<file path="config.mk">
export PLATFORM = asap7
export DESIGN_NAME = axi_rd_master
export DESIGN_NICKNAME = d
export VERILOG_FILES = /design/src/rtl/axi_rd_master_pkg.sv /design/src/rtl/axi_rd_master_splitter.sv /design/src/rtl/axi_rd_master.sv
export SDC_FILE = /design/constraint.sdc
export NUM_CORES = 1
export LEC_CHECK = 0
export BUFFER_PORTS_ARGS = -buffer_cell BUFx2_ASAP7_75t_R
export CORE_MARGIN = 1
export CORE_UTILIZATION = 45
export CORNER = TC
export CTS_BUF_LIST = BUFx4_ASAP7_75t_R BUFx8_ASAP7_75t_R
export DETAILED_ROUTE_END_ITERATION = 6
export PLACE_DENSITY = 0.68
export SLEW_MARGIN = 20
export SYNTH_ARGS = -nofsm -noshare
export SYNTH_HDL_FRONTEND = slang
export SYNTH_SLANG_ARGS = --single-unit
</file>
<file path="constraint.sdc">
# times in ps, capacitances in fF
create_clock -name clk -period 865 [get_ports clk]
set_clock_uncertainty 20 [all_clocks]
set_input_delay 173 -clock clk [delete_from_list [all_inputs] [get_ports clk]]
set_output_delay 173 -clock clk [all_outputs]
set_load 3 [all_outputs]
</file>
<file path="src/rtl/axi_rd_master_pkg.sv">
// Shared AXI4 read-master types, constants and small arithmetic helpers.
package axi_rd_master_pkg;

  localparam int AXI_4K = 4096;

  typedef enum logic [2:0] {
    SIZE_1, SIZE_2, SIZE_4, SIZE_8, SIZE_16, SIZE_32, SIZE_64, SIZE_128
  } AxiSize_t;

  typedef enum logic [1:0] {BURST_FIXED, BURST_INCR, BURST_WRAP, BURST_RSVD} AxiBurst_t;

  typedef enum logic [1:0] {OKAY, EXOKAY, SLVERR, DECERR} AxiResp_t;

  typedef logic [3:0] AxiCache_t;
  // Bufferable + modifiable.
  localparam AxiCache_t CACHE_BUF_MOD = 4'b0011;

  typedef struct packed {
    logic [31:0] addr;
    logic [15:0] bytes;
  } AxiMasterRdCtrl_t;

  typedef struct packed {
    AxiResp_t resp;
  } AxiMasterRdStatus_t;

  // Read-master FSM states; the state register is named 'state' in the top.
  typedef enum logic [2:0] {IDLE, CALC, AR, RD, DONE} AxiRdState_t;

  function automatic logic axiAccepted(input logic valid, input logic ready);
    return valid && ready;
  endfunction

  // EXOKAY counts as success for a single-ID non-exclusive master.
  function automatic logic axiSuccess(input logic [1:0] resp);
    return (resp == OKAY) || (resp == EXOKAY);
  endfunction

  // Byte count to beat count, rounded up.
  function automatic logic [16:0] bytes2beats(input logic [15:0] bytes, input AxiSize_t size);
    logic [16:0] sum;
    sum = {1'b0, bytes} + ((17'd1 << size) - 17'd1);
    return sum >> size;
  endfunction

  // Beats that fit between an aligned address and the next 4 KB boundary.
  function automatic logic [12:0] beatsTo4k(input logic [31:0] addr, input AxiSize_t size);
    logic [12:0] room;
    room = 13'(AXI_4K) - {1'b0, addr[11:0]};
    return room >> size;
  endfunction

endpackage

</file>
<file path="src/rtl/axi_rd_master_splitter.sv">
// Combinational burst sizing: how many beats the next burst may carry and
// where the burst after it starts.
module axi_burst_splitter
  import axi_rd_master_pkg::*;
#(
  parameter int DATA_W    = 32,
  parameter int MAX_BURST = 16
) (
  input  logic [31:0] addr,
  input  logic [16:0] beats_left,
  output logic [8:0]  len,
  output logic [31:0] next_addr
);

  localparam int       BPB  = DATA_W / 8;
  localparam AxiSize_t SIZE = AxiSize_t'(3'($clog2(BPB)));

  logic [16:0] cand;
  logic [12:0] to4k;

  // len = min(beats_left, MAX_BURST, beats to the 4 KB boundary).
  always_comb begin
    to4k = beatsTo4k(addr, SIZE);
    cand = beats_left;
    if (17'(MAX_BURST) < cand) cand = 17'(MAX_BURST);
    if ({4'b0, to4k} < cand) cand = {4'b0, to4k};
    len       = cand[8:0];
    next_addr = addr + (32'(len) << SIZE);
  end

endmodule

</file>
<file path="src/rtl/axi_rd_master.sv">
// Single-ID AXI4 read master: splits a byte-range request into 4 KB-safe INCR
// bursts, streams R data straight to the consumer and reports a final status.
//
// Handshake rule for every channel (ctrl, AR, R, dout, status): a transfer
// happens on the rising edge where valid && ready; a valid source holds its
// payload stable until that edge.
module axi_rd_master
  import axi_rd_master_pkg::*;
#(
  parameter int DATA_W    = 32,
  parameter int MAX_BURST = 16,
  parameter int ID_W      = 1
) (
  input  logic               clk,
  input  logic               rst,
  input  AxiMasterRdCtrl_t   ctrl,
  input  logic               ctrl_valid,
  output logic               ctrl_ready,
  output AxiMasterRdStatus_t status,
  output logic               status_valid,
  output logic [ID_W-1:0]    m_arid,
  output logic [31:0]        m_araddr,
  output logic [7:0]         m_arlen,
  output logic [2:0]         m_arsize,
  output logic [1:0]         m_arburst,
  output logic [3:0]         m_arcache,
  output logic               m_arvalid,
  input  logic               m_arready,
  input  logic [DATA_W-1:0]  m_rdata,
  input  logic [1:0]         m_rresp,
  input  logic               m_rlast,
  input  logic               m_rvalid,
  output logic               m_rready,
  output logic [DATA_W-1:0]  dout_data,
  output logic               dout_last,
  output logic               dout_valid,
  input  logic               dout_ready
);

  localparam int       BPB  = DATA_W / 8;
  localparam AxiSize_t SIZE = AxiSize_t'(3'($clog2(BPB)));

  AxiRdState_t state, state_next;
  logic [31:0] addr_q, next_addr_q, araddr_q;
  logic [16:0] beats_left;
  logic [7:0]  arlen_q;
  logic        last_burst_q, err_q, outst_q;
  AxiResp_t    resp_q;

  logic [8:0]  split_len;
  logic [31:0] split_next;
  logic        ctrl_hs, ar_hs, r_hs, beat_err, misaligned;

  axi_burst_splitter #(.DATA_W(DATA_W), .MAX_BURST(MAX_BURST)) u_splitter (
    .addr       (addr_q),
    .beats_left (beats_left),
    .len        (split_len),
    .next_addr  (split_next)
  );

  assign m_arid    = '0;
  assign m_arsize  = SIZE;
  assign m_arburst = BURST_INCR;
  assign m_arcache = CACHE_BUF_MOD;

  assign ctrl_hs    = axiAccepted(ctrl_valid, ctrl_ready);
  assign ar_hs      = axiAccepted(m_arvalid, m_arready);
  assign r_hs       = axiAccepted(m_rvalid, m_rready);
  assign beat_err   = r_hs && !axiSuccess(m_rresp);
  assign misaligned = (ctrl.addr & 32'(BPB - 1)) != 32'd0;

  // State register plus request/burst bookkeeping.
  always_ff @(posedge clk or posedge rst) begin
    if (rst) begin
      state        <= IDLE;
      addr_q       <= '0;
      next_addr_q  <= '0;
      araddr_q     <= '0;
      arlen_q      <= '0;
      beats_left   <= '0;
      last_burst_q <= 1'b0;
      err_q        <= 1'b0;
      outst_q      <= 1'b0;
      resp_q       <= OKAY;
    end else begin
      state <= state_next;
      case (state)
        IDLE: if (ctrl_hs) begin
          addr_q     <= ctrl.addr;
          beats_left <= bytes2beats(ctrl.bytes, SIZE);
          err_q      <= 1'b0;
          resp_q     <= (ctrl.bytes != 16'd0 && misaligned) ? SLVERR : OKAY;
        end
        CALC: begin
          araddr_q     <= addr_q;
          arlen_q      <= 8'(split_len - 9'd1);
          next_addr_q  <= split_next;
          // The burst that exhausts the request carries dout_last.
          last_burst_q <= (17'(split_len) == beats_left);
        end
        RD: begin
          if (r_hs) beats_left <= beats_left - 17'd1;
          if (beat_err && !err_q) begin
            err_q  <= 1'b1;
            resp_q <= AxiResp_t'(m_rresp);
          end
          if (r_hs && m_rlast) addr_q <= next_addr_q;
        end
        default: ;
      endcase
      if (ar_hs) outst_q <= 1'b1;
      else if (r_hs && m_rlast) outst_q <= 1'b0;
    end
  end

  // Next state and all handshake outputs.
  always_comb begin
    state_next   = state;
    ctrl_ready   = 1'b0;
    m_arvalid    = 1'b0;
    m_rready     = 1'b0;
    dout_valid   = 1'b0;
    dout_last    = 1'b0;
    status_valid = 1'b0;
    case (state)
      IDLE: begin
        ctrl_ready = !rst;
        if (ctrl_hs) state_next = (ctrl.bytes == 16'd0 || misaligned) ? DONE : CALC;
      end
      CALC: state_next = AR;
      AR: begin
        m_arvalid = 1'b1;
        if (m_arready) state_next = RD;
      end
      RD: begin
        m_rready   = dout_ready;
        dout_valid = m_rvalid;
        dout_last  = m_rvalid && m_rlast && last_burst_q;
        if (r_hs && m_rlast)
          state_next = (beats_left <= 17'd1 || err_q || beat_err) ? DONE : CALC;
      end
      DONE: begin
        status_valid = 1'b1;
        state_next   = IDLE;
      end
      default: state_next = IDLE;
    endcase
  end

  assign m_araddr    = araddr_q;
  assign m_arlen     = arlen_q;
  assign dout_data   = m_rdata;
  assign status.resp = resp_q;

  a_ar_stable: assert property (@(posedge clk) disable iff (rst)
    m_arvalid && !m_arready |=> m_arvalid && $stable(m_araddr) && $stable(m_arlen));
  a_no_4k_cross: assert property (@(posedge clk) disable iff (rst)
    m_arvalid |-> (32'(m_araddr[11:0]) + ((32'(m_arlen) + 32'd1) << SIZE)) <= 32'(AXI_4K));
  a_one_outstanding: assert property (@(posedge clk) disable iff (rst) ar_hs |-> !outst_q);
  a_rlast_matches_ar: assert property (@(posedge clk) disable iff (rst)
    (r_hs && m_rlast) |-> outst_q);
  a_all_bursts_closed: assert property (@(posedge clk) disable iff (rst)
    (state == DONE) |-> !outst_q);
  a_r_only_in_rd: assert property (@(posedge clk) disable iff (rst) m_rvalid |-> state == RD);

endmodule

</file>
==> reports/results.ini, run 1 <==
[synthesis]
yosysMostFrequentCell = DFFASRHQNx1
yosys_warnings = 1
synth_area_um2 = 121.5
ys_seq_area_frac = 0.3837
synth_top_area_cell = DFFASRHQNx1
yosys.area.top_type_share = 0.3837
synth-main-ff-cell = DFFASRHQNx1
synthTopCellsByArea = DFFASRHQNx1 (38%), NAND2x1 (6.2%), AOI21x1 (5.9%)
avgSynthCellArea_um2 = 0.1364
ys_ff_latch = 123
synth.top_cells.by_count = DFFASRHQNx1 (123), BUFx2 (95), NAND2x1 (86), INVx1 (68), AOI21x1 (61)
async_flop_share = 1.000
netlist_instances = 891
ys_types = 44

[floorplanning]
fp.dieW_um = 18.43
design.core.area_um2 = 265.1
io_pins = 179
start_util = 0.4584
die_area_um2 = 339.7
die_h_um = 18.43
num_rows = 60

[clocking]
cts_max_level = 4
cts_resized = 0
clk_latency_ps = 82
numCtsBuffers = 17
cts_tree = done
clkSinkCount = 123
cts_hold_buf = 0
clockBufferDepth = 2
path_clk_slew_ps = 17
cts_root_buf = BUFx4
cts_setup_buffers = 0

[timing]
tns_ps = 0
finalHoldViolCount = 0
max-slew-margin-rel = 0.2659
fin_crit_sh = 0.8570
fmax_mhz = 1349
slew_violations = 0
worstMarginPinSlew_ps = 234.9
worst_slack_ps = 123.7
setup_viol = 0
rsz0062_at_grt = false
fin_crit_ps = 741.3

[critical_path]
reg2reg_slack_ps = 124
cp_top_family = simple AND/OR/NAND/NOR gates
worstSetupStartpointType = flip-flop
critical-path-slowest-cell = DFFASRHQNx1
cp-end-kind = flip-flop
arrival_ps = 778
r2r_cells = 16
path_class = flip-flop to flip-flop
worstPathRequired_ps = 901
rr_startpoint = addr_q[4]
cpPeakStageDelay_ps = 97
crit_chain = AND5x1 > XNOR2x2 > OA22x2 > OA211x2 > AO21x1 > OR3x1 > NAND2x1 > AND2x2 > FAx1 > AND2x2 > AO31x2 > AO22x1 > OA211x2 > OR4x1 > OR2x2 > NAND3x1
path_max_fanout = 10
r2r-end = next_addr_q[12]
crit_buf_inv = 0

[placement]
gp_congestion = 0.5876
numPortBuffers = 104
placed_cells = 1145
placed_area_um2 = 130.5
dp_slack_ps = 124.6
hpwl_um = 1868

[final_layout]
drive_gt1_frac = 0.3314
nets = 1136
syn_to_final_growth_pct = 12.15
stdcell_count = 1179
postLayoutCellArea_um2 = 136.3
antenna_cells = 0

[run_status]
status = completed

[drt]
vias_per_cell = 7.493
wl_um = 2629
post-route-drc-count = 0
firstDrtPassIters = 4
detail-route-antenna-nets = 0
wl_per_cell_um = 2.230
drt_iter0_markers = 228
num_vias = 8834

[pwr]
leakagePower_nw = 95.37
p_total_mw = 1.163
p_per_area_nw_per_um2 = 8537
ir_drop_mv = 3.137

[global_routing]
grt_overflow = 0
grt_pass1_wl_um = 4138
grt_max_degree = 125
grt_pass1_vias = 7854
grt_usage = 0.09294

[worst_hold_path]
min_to = next_addr_q[3]
hold_class = flip-flop to flip-flop
min_delay_path_depth = 1
min_from = next_addr_q[3]

[job]
drv_cap = 0

state kept, by name, indices dropped and copies added (netlist names):
| signal | count |
|---|---|
| next_addr_q | 32 |
| last_burst_q | 1 |
| state | 3 |
| err_q | 1 |
| m_arlen | 5 |
| beats_left | 17 |
| m_araddr | 30 |
| addr_q | 32 |
| status | 2 |
cells by family after synthesis:
group	count (synthesis)	synth area share
XOR/XNOR	33	0.04356
flip-flops	123	0.3837
buffers and inverters	174	0.09395
adder cells (fa/ha/maj)	2	0.002760
other	2	0.0007199
AND/OR/NAND/NOR	296	0.2282
AO/OA/AOI/OAI	261	0.2471
through the flow:
stage               utilization  hold slack (ps)
floorplan                     -            35.01
global placement         0.4924            36.97
detailed placement       0.4924            38.29
CTS                      0.5108            37.81
global route             0.5141            38.89
finish                   0.5141            37.08
power by group:
part	switching, mW	total (mW)	leakage [nW]	internal (mW)
clock network	0.0796	0.157	5.88	0.0774
registers	0.0946	0.390	22.8	0.295
logic	0.340	0.617	66.7	0.276
routing by layer:
layer  routed length (µm)  global-route usage  vias to the layer above
M1                      -                   -                     3240
M2                   1016              0.2234                     4941
M3                   1282              0.1810                      500
M4                    244             0.02783                      137
M5                     84             0.02380                       16
M6                      2            0.001630                        0
M7                      0                   0                        -
area by class of cell:
| type | count | area (µm²) |
|---|---|---|
| Clock buffer | 18 | 3.076 |
| Clock inverter | 14 | 1.808 |
| Fill cell | 1412 | 128.8 |
| Inverter | 68 | 3.003 |
| Multi-Input combinational cell | 592 | 63.38 |
| Sequential cell | 123 | 46.63 |
| Tap cell | 120 | 3.499 |
| Tie cell | 133 | 5.817 |
| Timing Repair Buffer | 111 | 9.069 |
worst reg2reg max path, stage by stage (launching register included):
cell         delay [ps]
DFFASRHQNx1          97
AND5x1               63
XNOR2x2              45
OA22x2               29
OA211x2              42
AO21x1               47
OR3x1                42
NAND2x1              28
AND2x2               32
FAx1                 30
AND2x2               33
AO31x2               20
AO22x1               32
OA211x2              40
OR4x1                63
OR2x2                38
NAND3x1              16
layout by cell type, fill, tap and decap left out, drive strengths merged, types with 3 or more instances in the layout:
cell type    n
BUF        129
TIEHI      127
DFFASRHQN  123
NAND2       86
INV         80
AOI21       61
OA211       55
AO21        48
OA21        46
AND3        39
AND2        38
OR3         30
OR4         28
NOR2        26
XNOR2       20
OR2         19
OAI21       16
XOR2        13
AND4        10
AND5         8
OR5          7
AO31         7
AOI22        6
TIELO        6
AO22         5
AO32         4
OAI22        4
NOR3         3
worst max-delay path by stage:
stage               startpoint               to  slack (ps)  depth (start not counted)
floorplan                  rst   beats_left[16]          32                          9
global placement     addr_q[4]  next_addr_q[12]         131                         16
detailed placement   addr_q[4]  next_addr_q[12]         125                         16
CTS                  addr_q[4]  next_addr_q[12]         124                         16
global route         addr_q[4]  next_addr_q[12]         103                         16
finish               addr_q[4]  next_addr_q[12]         124                         16
No activity file was read; power rests on OpenSTA's default activity.
==> run 2: changes to the inputs <==
Settings changed: ABC_AREA from default to 1.
==> run 2 against run 1 <==
Against the previous run: the flow now finishes with violations (slew limit); cell area up 4.9%; combinational power up 8.9%; fmax up 15%; critical path depth down 5; routed wire length up 5.6%; count of clock-buffer cells in the layout up 2; synthesized cell count up 16%.
==> reports/results.ini, run 2 <==
[run_status]
status = complete, but fails checks
violations = slew limit

[synthesis]
synth_area_um2 = 127.8
yosys_warnings = 1
ys_ff_latch = 123
yosysMostFrequentCell = INVx1
synthTopCellsByArea = DFFASRHQNx1 (36%), AO21x1 (9.0%), NOR2x1 (8.6%)
synth_top_area_cell = DFFASRHQNx1
async_flop_share = 1.000
ys_seq_area_frac = 0.3647
yosys.area.top_type_share = 0.3647
netlist_instances = 1032
avgSynthCellArea_um2 = 0.1239
ys_types = 38
synth.top_cells.by_count = INVx1 (137), AO21x1 (132), NOR2x1 (125), DFFASRHQNx1 (123), BUFx2 (84)
synth-main-ff-cell = DFFASRHQNx1

[critical_path]
cp_common_cell = INVx1
cp_top_family = simple AND/OR/NAND/NOR gates
crit_buf_inv = 4
startpoint = state[1]
worstSetupStartpointType = flip-flop
path_max_fanout = 22
cp-end-kind = flip-flop
arrival_ps = 685
path_class = flip-flop to flip-flop
worstPathRequired_ps = 904
critical-path-slowest-cell = AND3x1
rr_startpoint = state[1]
crit_chain = INVx1 > AND3x1 > AND3x1 > OA21x2 > INVx1 > AO21x1 > INVx1 > AND3x1 > INVx1 > AO21x1 > NAND2x1
cpPeakStageDelay_ps = 117
reg2reg_slack_ps = 219

[final_layout]
multi_input_comb_area_um2 = 67.65
final_common_cell = INVx1
syn_to_final_growth_pct = 11.82
antenna_cells = 0
register_area_um2 = 46.63
nets = 1291
final_util = 0.5085
drive_gt1_frac = 0.2110
stdcell_count = 1337
fillers = 1547
most-common-layout-cells = INVx1 (134), AO21x1 (132), TIEHIx1 (127)

[floorplanning]
num_rows = 62
start_util = 0.4547
die_h_um = 18.85
die_area_um2 = 355.5
fp.dieW_um = 18.85
design.core.area_um2 = 281.1
io_pins = 179

[clocking]
cts_root_buf = BUFx4
cts_hold_buf = 0
cts_max_level = 4
cts_tree = done
clk_latency_ps = 79
cts_resized = 0
numCtsBuffers = 17
cts_setup_buffers = 0
clockBufferDepth = 2
path_clk_slew_ps = 17
clkSinkCount = 123

[drt]
wl_um = 2775
wl_m4_um = 281
firstDrtPassIters = 4
m3WireLength_um = 1270
vias_per_cell = 7.138
post-route-drc-count = 0
num_vias = 9543
drt_iter0_markers = 295
m2_length_um = 1155
wl_per_cell_um = 2.076
detail-route-antenna-nets = 0

[global_routing]
grt_overflow = 0
grt_usage = 0.09416
grt_max_degree = 124
grt_pass1_wl_um = 4335
grt_pass1_vias = 8335

[pwr]
leakagePower_nw = 97.01
p_total_mw = 1.176
ir_drop_mv = 4.434
p_per_area_nw_per_um2 = 8228

[timing]
finalHoldViolCount = 0
slew_violations = 47
setup_viol = 0
worstMarginPinSlew_ps = 369.6
fin_crit_sh = 0.7468
fin_crit_ps = 646.0
tns_ps = 0
fmax_mhz = 1548
whs_ps = 38.01
max-slew-margin-rel = -0.1550
rsz0062_at_grt = false

[worst_hold_path]
hold_class = flip-flop to flip-flop
min_from = m_araddr[23]

[placement]
placed_cells = 1304
numPortBuffers = 104
gp_congestion = 0.5881
hpwl_um = 2011

[job]
drv_cap = 0

run 2: cell types whose count changed after synthesis, moves of 18 or more:
cell	delta
NOR2x1	+99
AO21x1	+84
INVx1	+69
OA211x2	-51
AND3x1	+43
OAI21x1	+29
NAND2x1	-26
OR4x1	-24
NAND3x1	+18
XNOR2x2	-18
run 2: stage by stage:
stage | setup slack [ps] | area [µm²]
final | 219.0 | 142.9
after global routing | 201.7 | 142.9
after CTS | 229.7 | 142.4
after detailed placement | 232.8 | 138.3
after global placement | 239.9 | 138.3
after floorplan | 27.52 | 133.6
run 2: area by class of cell:
| cell class | instances | share of cell area |
|---|---|---|
| clock buffers | 20 | 0.02244 |
| clock inverters | 11 | 0.006222 |
| inverters | 144 | 0.04529 |
| multi-input cells | 671 | 0.4733 |
| flip-flops and latches | 123 | 0.3262 |
| well taps | 124 | 0.02530 |
| tie cells | 133 | 0.04070 |
| repair buffers | 111 | 0.06059 |
run 2: kinds of logic after synthesis:
family / count (synthesis) / synth area share
and+or+nand+nor: 374 / 0.2832
xor gates and xnor gates: 17 / 0.02133
buffers and inverters: 236 / 0.1054
other: 2 / 0.0006843
DFF: 123 / 0.3647
AOI/OAI and AO/OA: 279 / 0.2231
adders and majority gates: 1 / 0.001597
run 2: power breakdown:
| part | switching, mW | total (mW) | internal, mW |
|---|---|---|---|
| clock network | 0.0711 | 0.147 | 0.0757 |
| logic | 0.397 | 0.672 | 0.275 |
| registers | 0.0794 | 0.357 | 0.278 |
| total | 0.547 | 1.18 | 0.629 |
run 2: layer usage:
layer,vias up,part of all wire,global-route usage
M7,-,0,0
M6,0,0.00036,0.0008728
M5,10,0.024,0.02211
M4,110,0.10,0.02517
M3,593,0.46,0.1752
M2,5287,0.42,0.2398
M1,3543,-,-
run 2: final timing paths:
| kind | to | cells past startpoint |
|---|---|---|
| min in group asynchronous | m_araddr[25] | 3 |
| setup / recovery | beats_left[14] | 11 |
| hold reg to reg | m_araddr[23] | 1 |
| max in group asynchronous | addr_q[14] | 3 |
| setup reg to reg | beats_left[14] | 11 |
| hold / removal | m_araddr[23] | 1 |
==> run 3: changes to the inputs <==
Settings changed: PLACE_DENSITY 0.68 to 0.7.
Clock period 865 ps to 574 ps, I/O delays scaled along.
==> run 3 against run 2 <==
Against the previous run: the run now ends clean; fmax increased by 17%; sequential cell count unchanged; cell area increased by 2.3%; final cell count increased by 2.7%; combinational power increased by 59%; critical path depth up 11; setup slack lost 200 ps; non-clock buffer count increased by 37; count of clock-buffer cells in the layout fell by 1; routed wire length is 1.9% higher; via count rose by 0.12%; critical path type unchanged; largest power group unchanged.
==> reports/results.ini, run 3 (synthesis results as in run 2) <==
[floorplanning]
io_pins = 179
die_h_um = 18.85
fp.dieW_um = 18.85
die_area_um2 = 355.5
start_util = 0.4547
design.core.area_um2 = 281.1
num_rows = 62

[worst_hold_path]
hold_class = input pin to flip-flop
min_from = m_rresp[0]

[timing]
tns_ps = 0
fmax_mhz = 1809
setup_viol = 0
fin_crit_ps = 552.9
finalHoldViolCount = 0
fin_crit_sh = 0.9633
max-slew-margin-rel = 0.2698
rsz0062_at_grt = false
worstMarginPinSlew_ps = 233.7
slew_violations = 0

[clocking]
cts_hold_buf = 0
cts_tree = done
clockBufferDepth = 2
clk_latency_ps = 79
cts_root_buf = BUFx4
cts_max_level = 4
path_clk_slew_ps = 17
clkSinkCount = 123
numCtsBuffers = 17

[critical_path]
worstSetupStartpointType = flip-flop
arrival_ps = 590
cp_common_cell = OAI21x1
crit_buf_inv = 4
r2r_cells = 22
path_max_fanout = 7
critPathCapture = next_addr_q[10]
worstPathRequired_ps = 612
path_depth = 22
critical-path-slowest-cell = DFFASRHQNx1
r2r-end = next_addr_q[10]
cpPeakStageDelay_ps = 71
cp_top_family = simple AND/OR/NAND/NOR gates
path_class = flip-flop to flip-flop
reg2reg_slack_ps = 21
cp-end-kind = flip-flop
crit_chain = NAND2x1 > NOR2x2 > NAND2x2 > NOR2x2 > NAND2x1 > OAI21x1 > NAND2x1 > INVx1 > OAI21x1 > AOI21x1 > BUFx3 > OAI21x1 > NAND2x2 > INVx2 > OAI21x1 > NOR2x1 > INVx1 > OAI21x1 > NAND2x1 > NOR2x1 > NOR2x1 > AOI21x1
startpoint = beats_left[14]
rr_startpoint = beats_left[14]

[pwr]
p_per_area_nw_per_um2 = 12370
leakagePower_nw = 101.6
ir_drop_mv = 5.160
p_total_mw = 1.808

[run_status]
status = completed

[drt]
post-route-drc-count = 0
firstDrtPassIters = 4
wl_per_cell_um = 2.059
wl_um = 2827
vias_per_cell = 6.958
drt_iter0_markers = 213
detail-route-antenna-nets = 0
num_vias = 9554
wl_m4_um = 319
m3WireLength_um = 1320
m2_length_um = 1119

[global_routing]
grt_pass1_vias = 8653
grt_usage = 0.09674
grt_pass1_wl_um = 4458
gr-usage-m4 = 0.02256
grt.m2_usage = 0.2473
busiest_layer = M2
grt_max_degree = 67
grt_use_m3 = 0.1816
grt_overflow = 0

[final_layout]
fillers = 1554
syn_to_final_growth_pct = 14.35
nets = 1328
most-common-layout-cells = INVx1 (134), AO21x1 (132), TIEHIx1 (127)
drive_gt1_frac = 0.2362
antenna_cells = 0
final_common_cell = INVx1

[placement]
gp_congestion = 0.5758
numPortBuffers = 104
hpwl_um = 2086

[job]
drv_cap = 0

run 3: cell count changes in the layout (fill, tap and decap cells not counted), sizes merged:
cell,delta
BUF,+36
run 3: worst register-to-register path, stage by stage, from the launching register on:
cell and delay (ps):
DFFASRHQNx1 71, NAND2x1 28, NOR2x2 21, NAND2x2 21, NOR2x2 26, NAND2x1 26
OAI21x1 14, NAND2x1 20, INVx1 14, OAI21x1 10, AOI21x1 17, BUFx3 32
OAI21x1 21, NAND2x2 18, INVx2 19, OAI21x1 24, NOR2x1 22, INVx1 13
OAI21x1 23, NAND2x1 15, NOR2x1 23, NOR2x1 20, AOI21x1 15
run 3: timing repair:
action,CTS,global route
resized for setup,0,3
setup endpoints to repair,0,19
setup buffers,0,13
hold endpoints to repair,0,0
run 3: cell type report:
| cell class | count | area [µm²] | area share |
|---|---|---|---|
| clock buffers | 19 | 3.178 | 0.02174 |
| multi-input cells | 671 | 67.97 | 0.4650 |
| flip-flops and latches | 123 | 46.63 | 0.3190 |
| inverters | 144 | 6.474 | 0.04428 |
| well taps | 124 | 3.616 | 0.02474 |
| clock inverters | 11 | 0.8894 | 0.006084 |
| tie cells | 133 | 5.817 | 0.03980 |
| repair buffers | 148 | 11.61 | 0.07939 |
run 3: how the worst min path moves through the flow:
stage	to	slack, ps	cells past startpoint
global placement	m_araddr[11]	38	1
CTS	status[0]	34	2
detailed placement	m_araddr[15]	38	1
finish	status[0]	36	2
global route	status[0]	31	2
floorplan	m_araddr[8]	36	1
run 3: per-stage QoR:
| step | setup WS, ps | hold slack [ps] | cells | area, µm² | util |
|---|---|---|---|---|---|
| after global routing | 0.8182 | 30.86 | 1373 | 146.2 | 0.5200 |
| after CTS | 3.132 | 34.08 | 1360 | 144.6 | 0.5144 |
| after global placement | 15.65 | 38.25 | 1330 | 140.5 | 0.4999 |
| final | 21.07 | 36.06 | 1373 | 146.2 | 0.5200 |
| after floorplan | 16.61 | 36.11 | 1163 | 133.6 | - |
| after detailed placement | 5.709 | 38.02 | 1330 | 140.5 | 0.4999 |
run 3: where the power goes:
group	switching, mW	internal (mW)	total [mW]
logic	0.632	0.440	1.07
clock network	0.106	0.114	0.220
registers	0.0972	0.418	0.516
total	0.836	0.972	1.81
run 3: layer usage:
metal,vias up,share of wire
M5,10,0.024
M6,0,0
M7,-,0
M1,3614,-
M4,105,0.11
M3,626,0.47
M2,5199,0.40
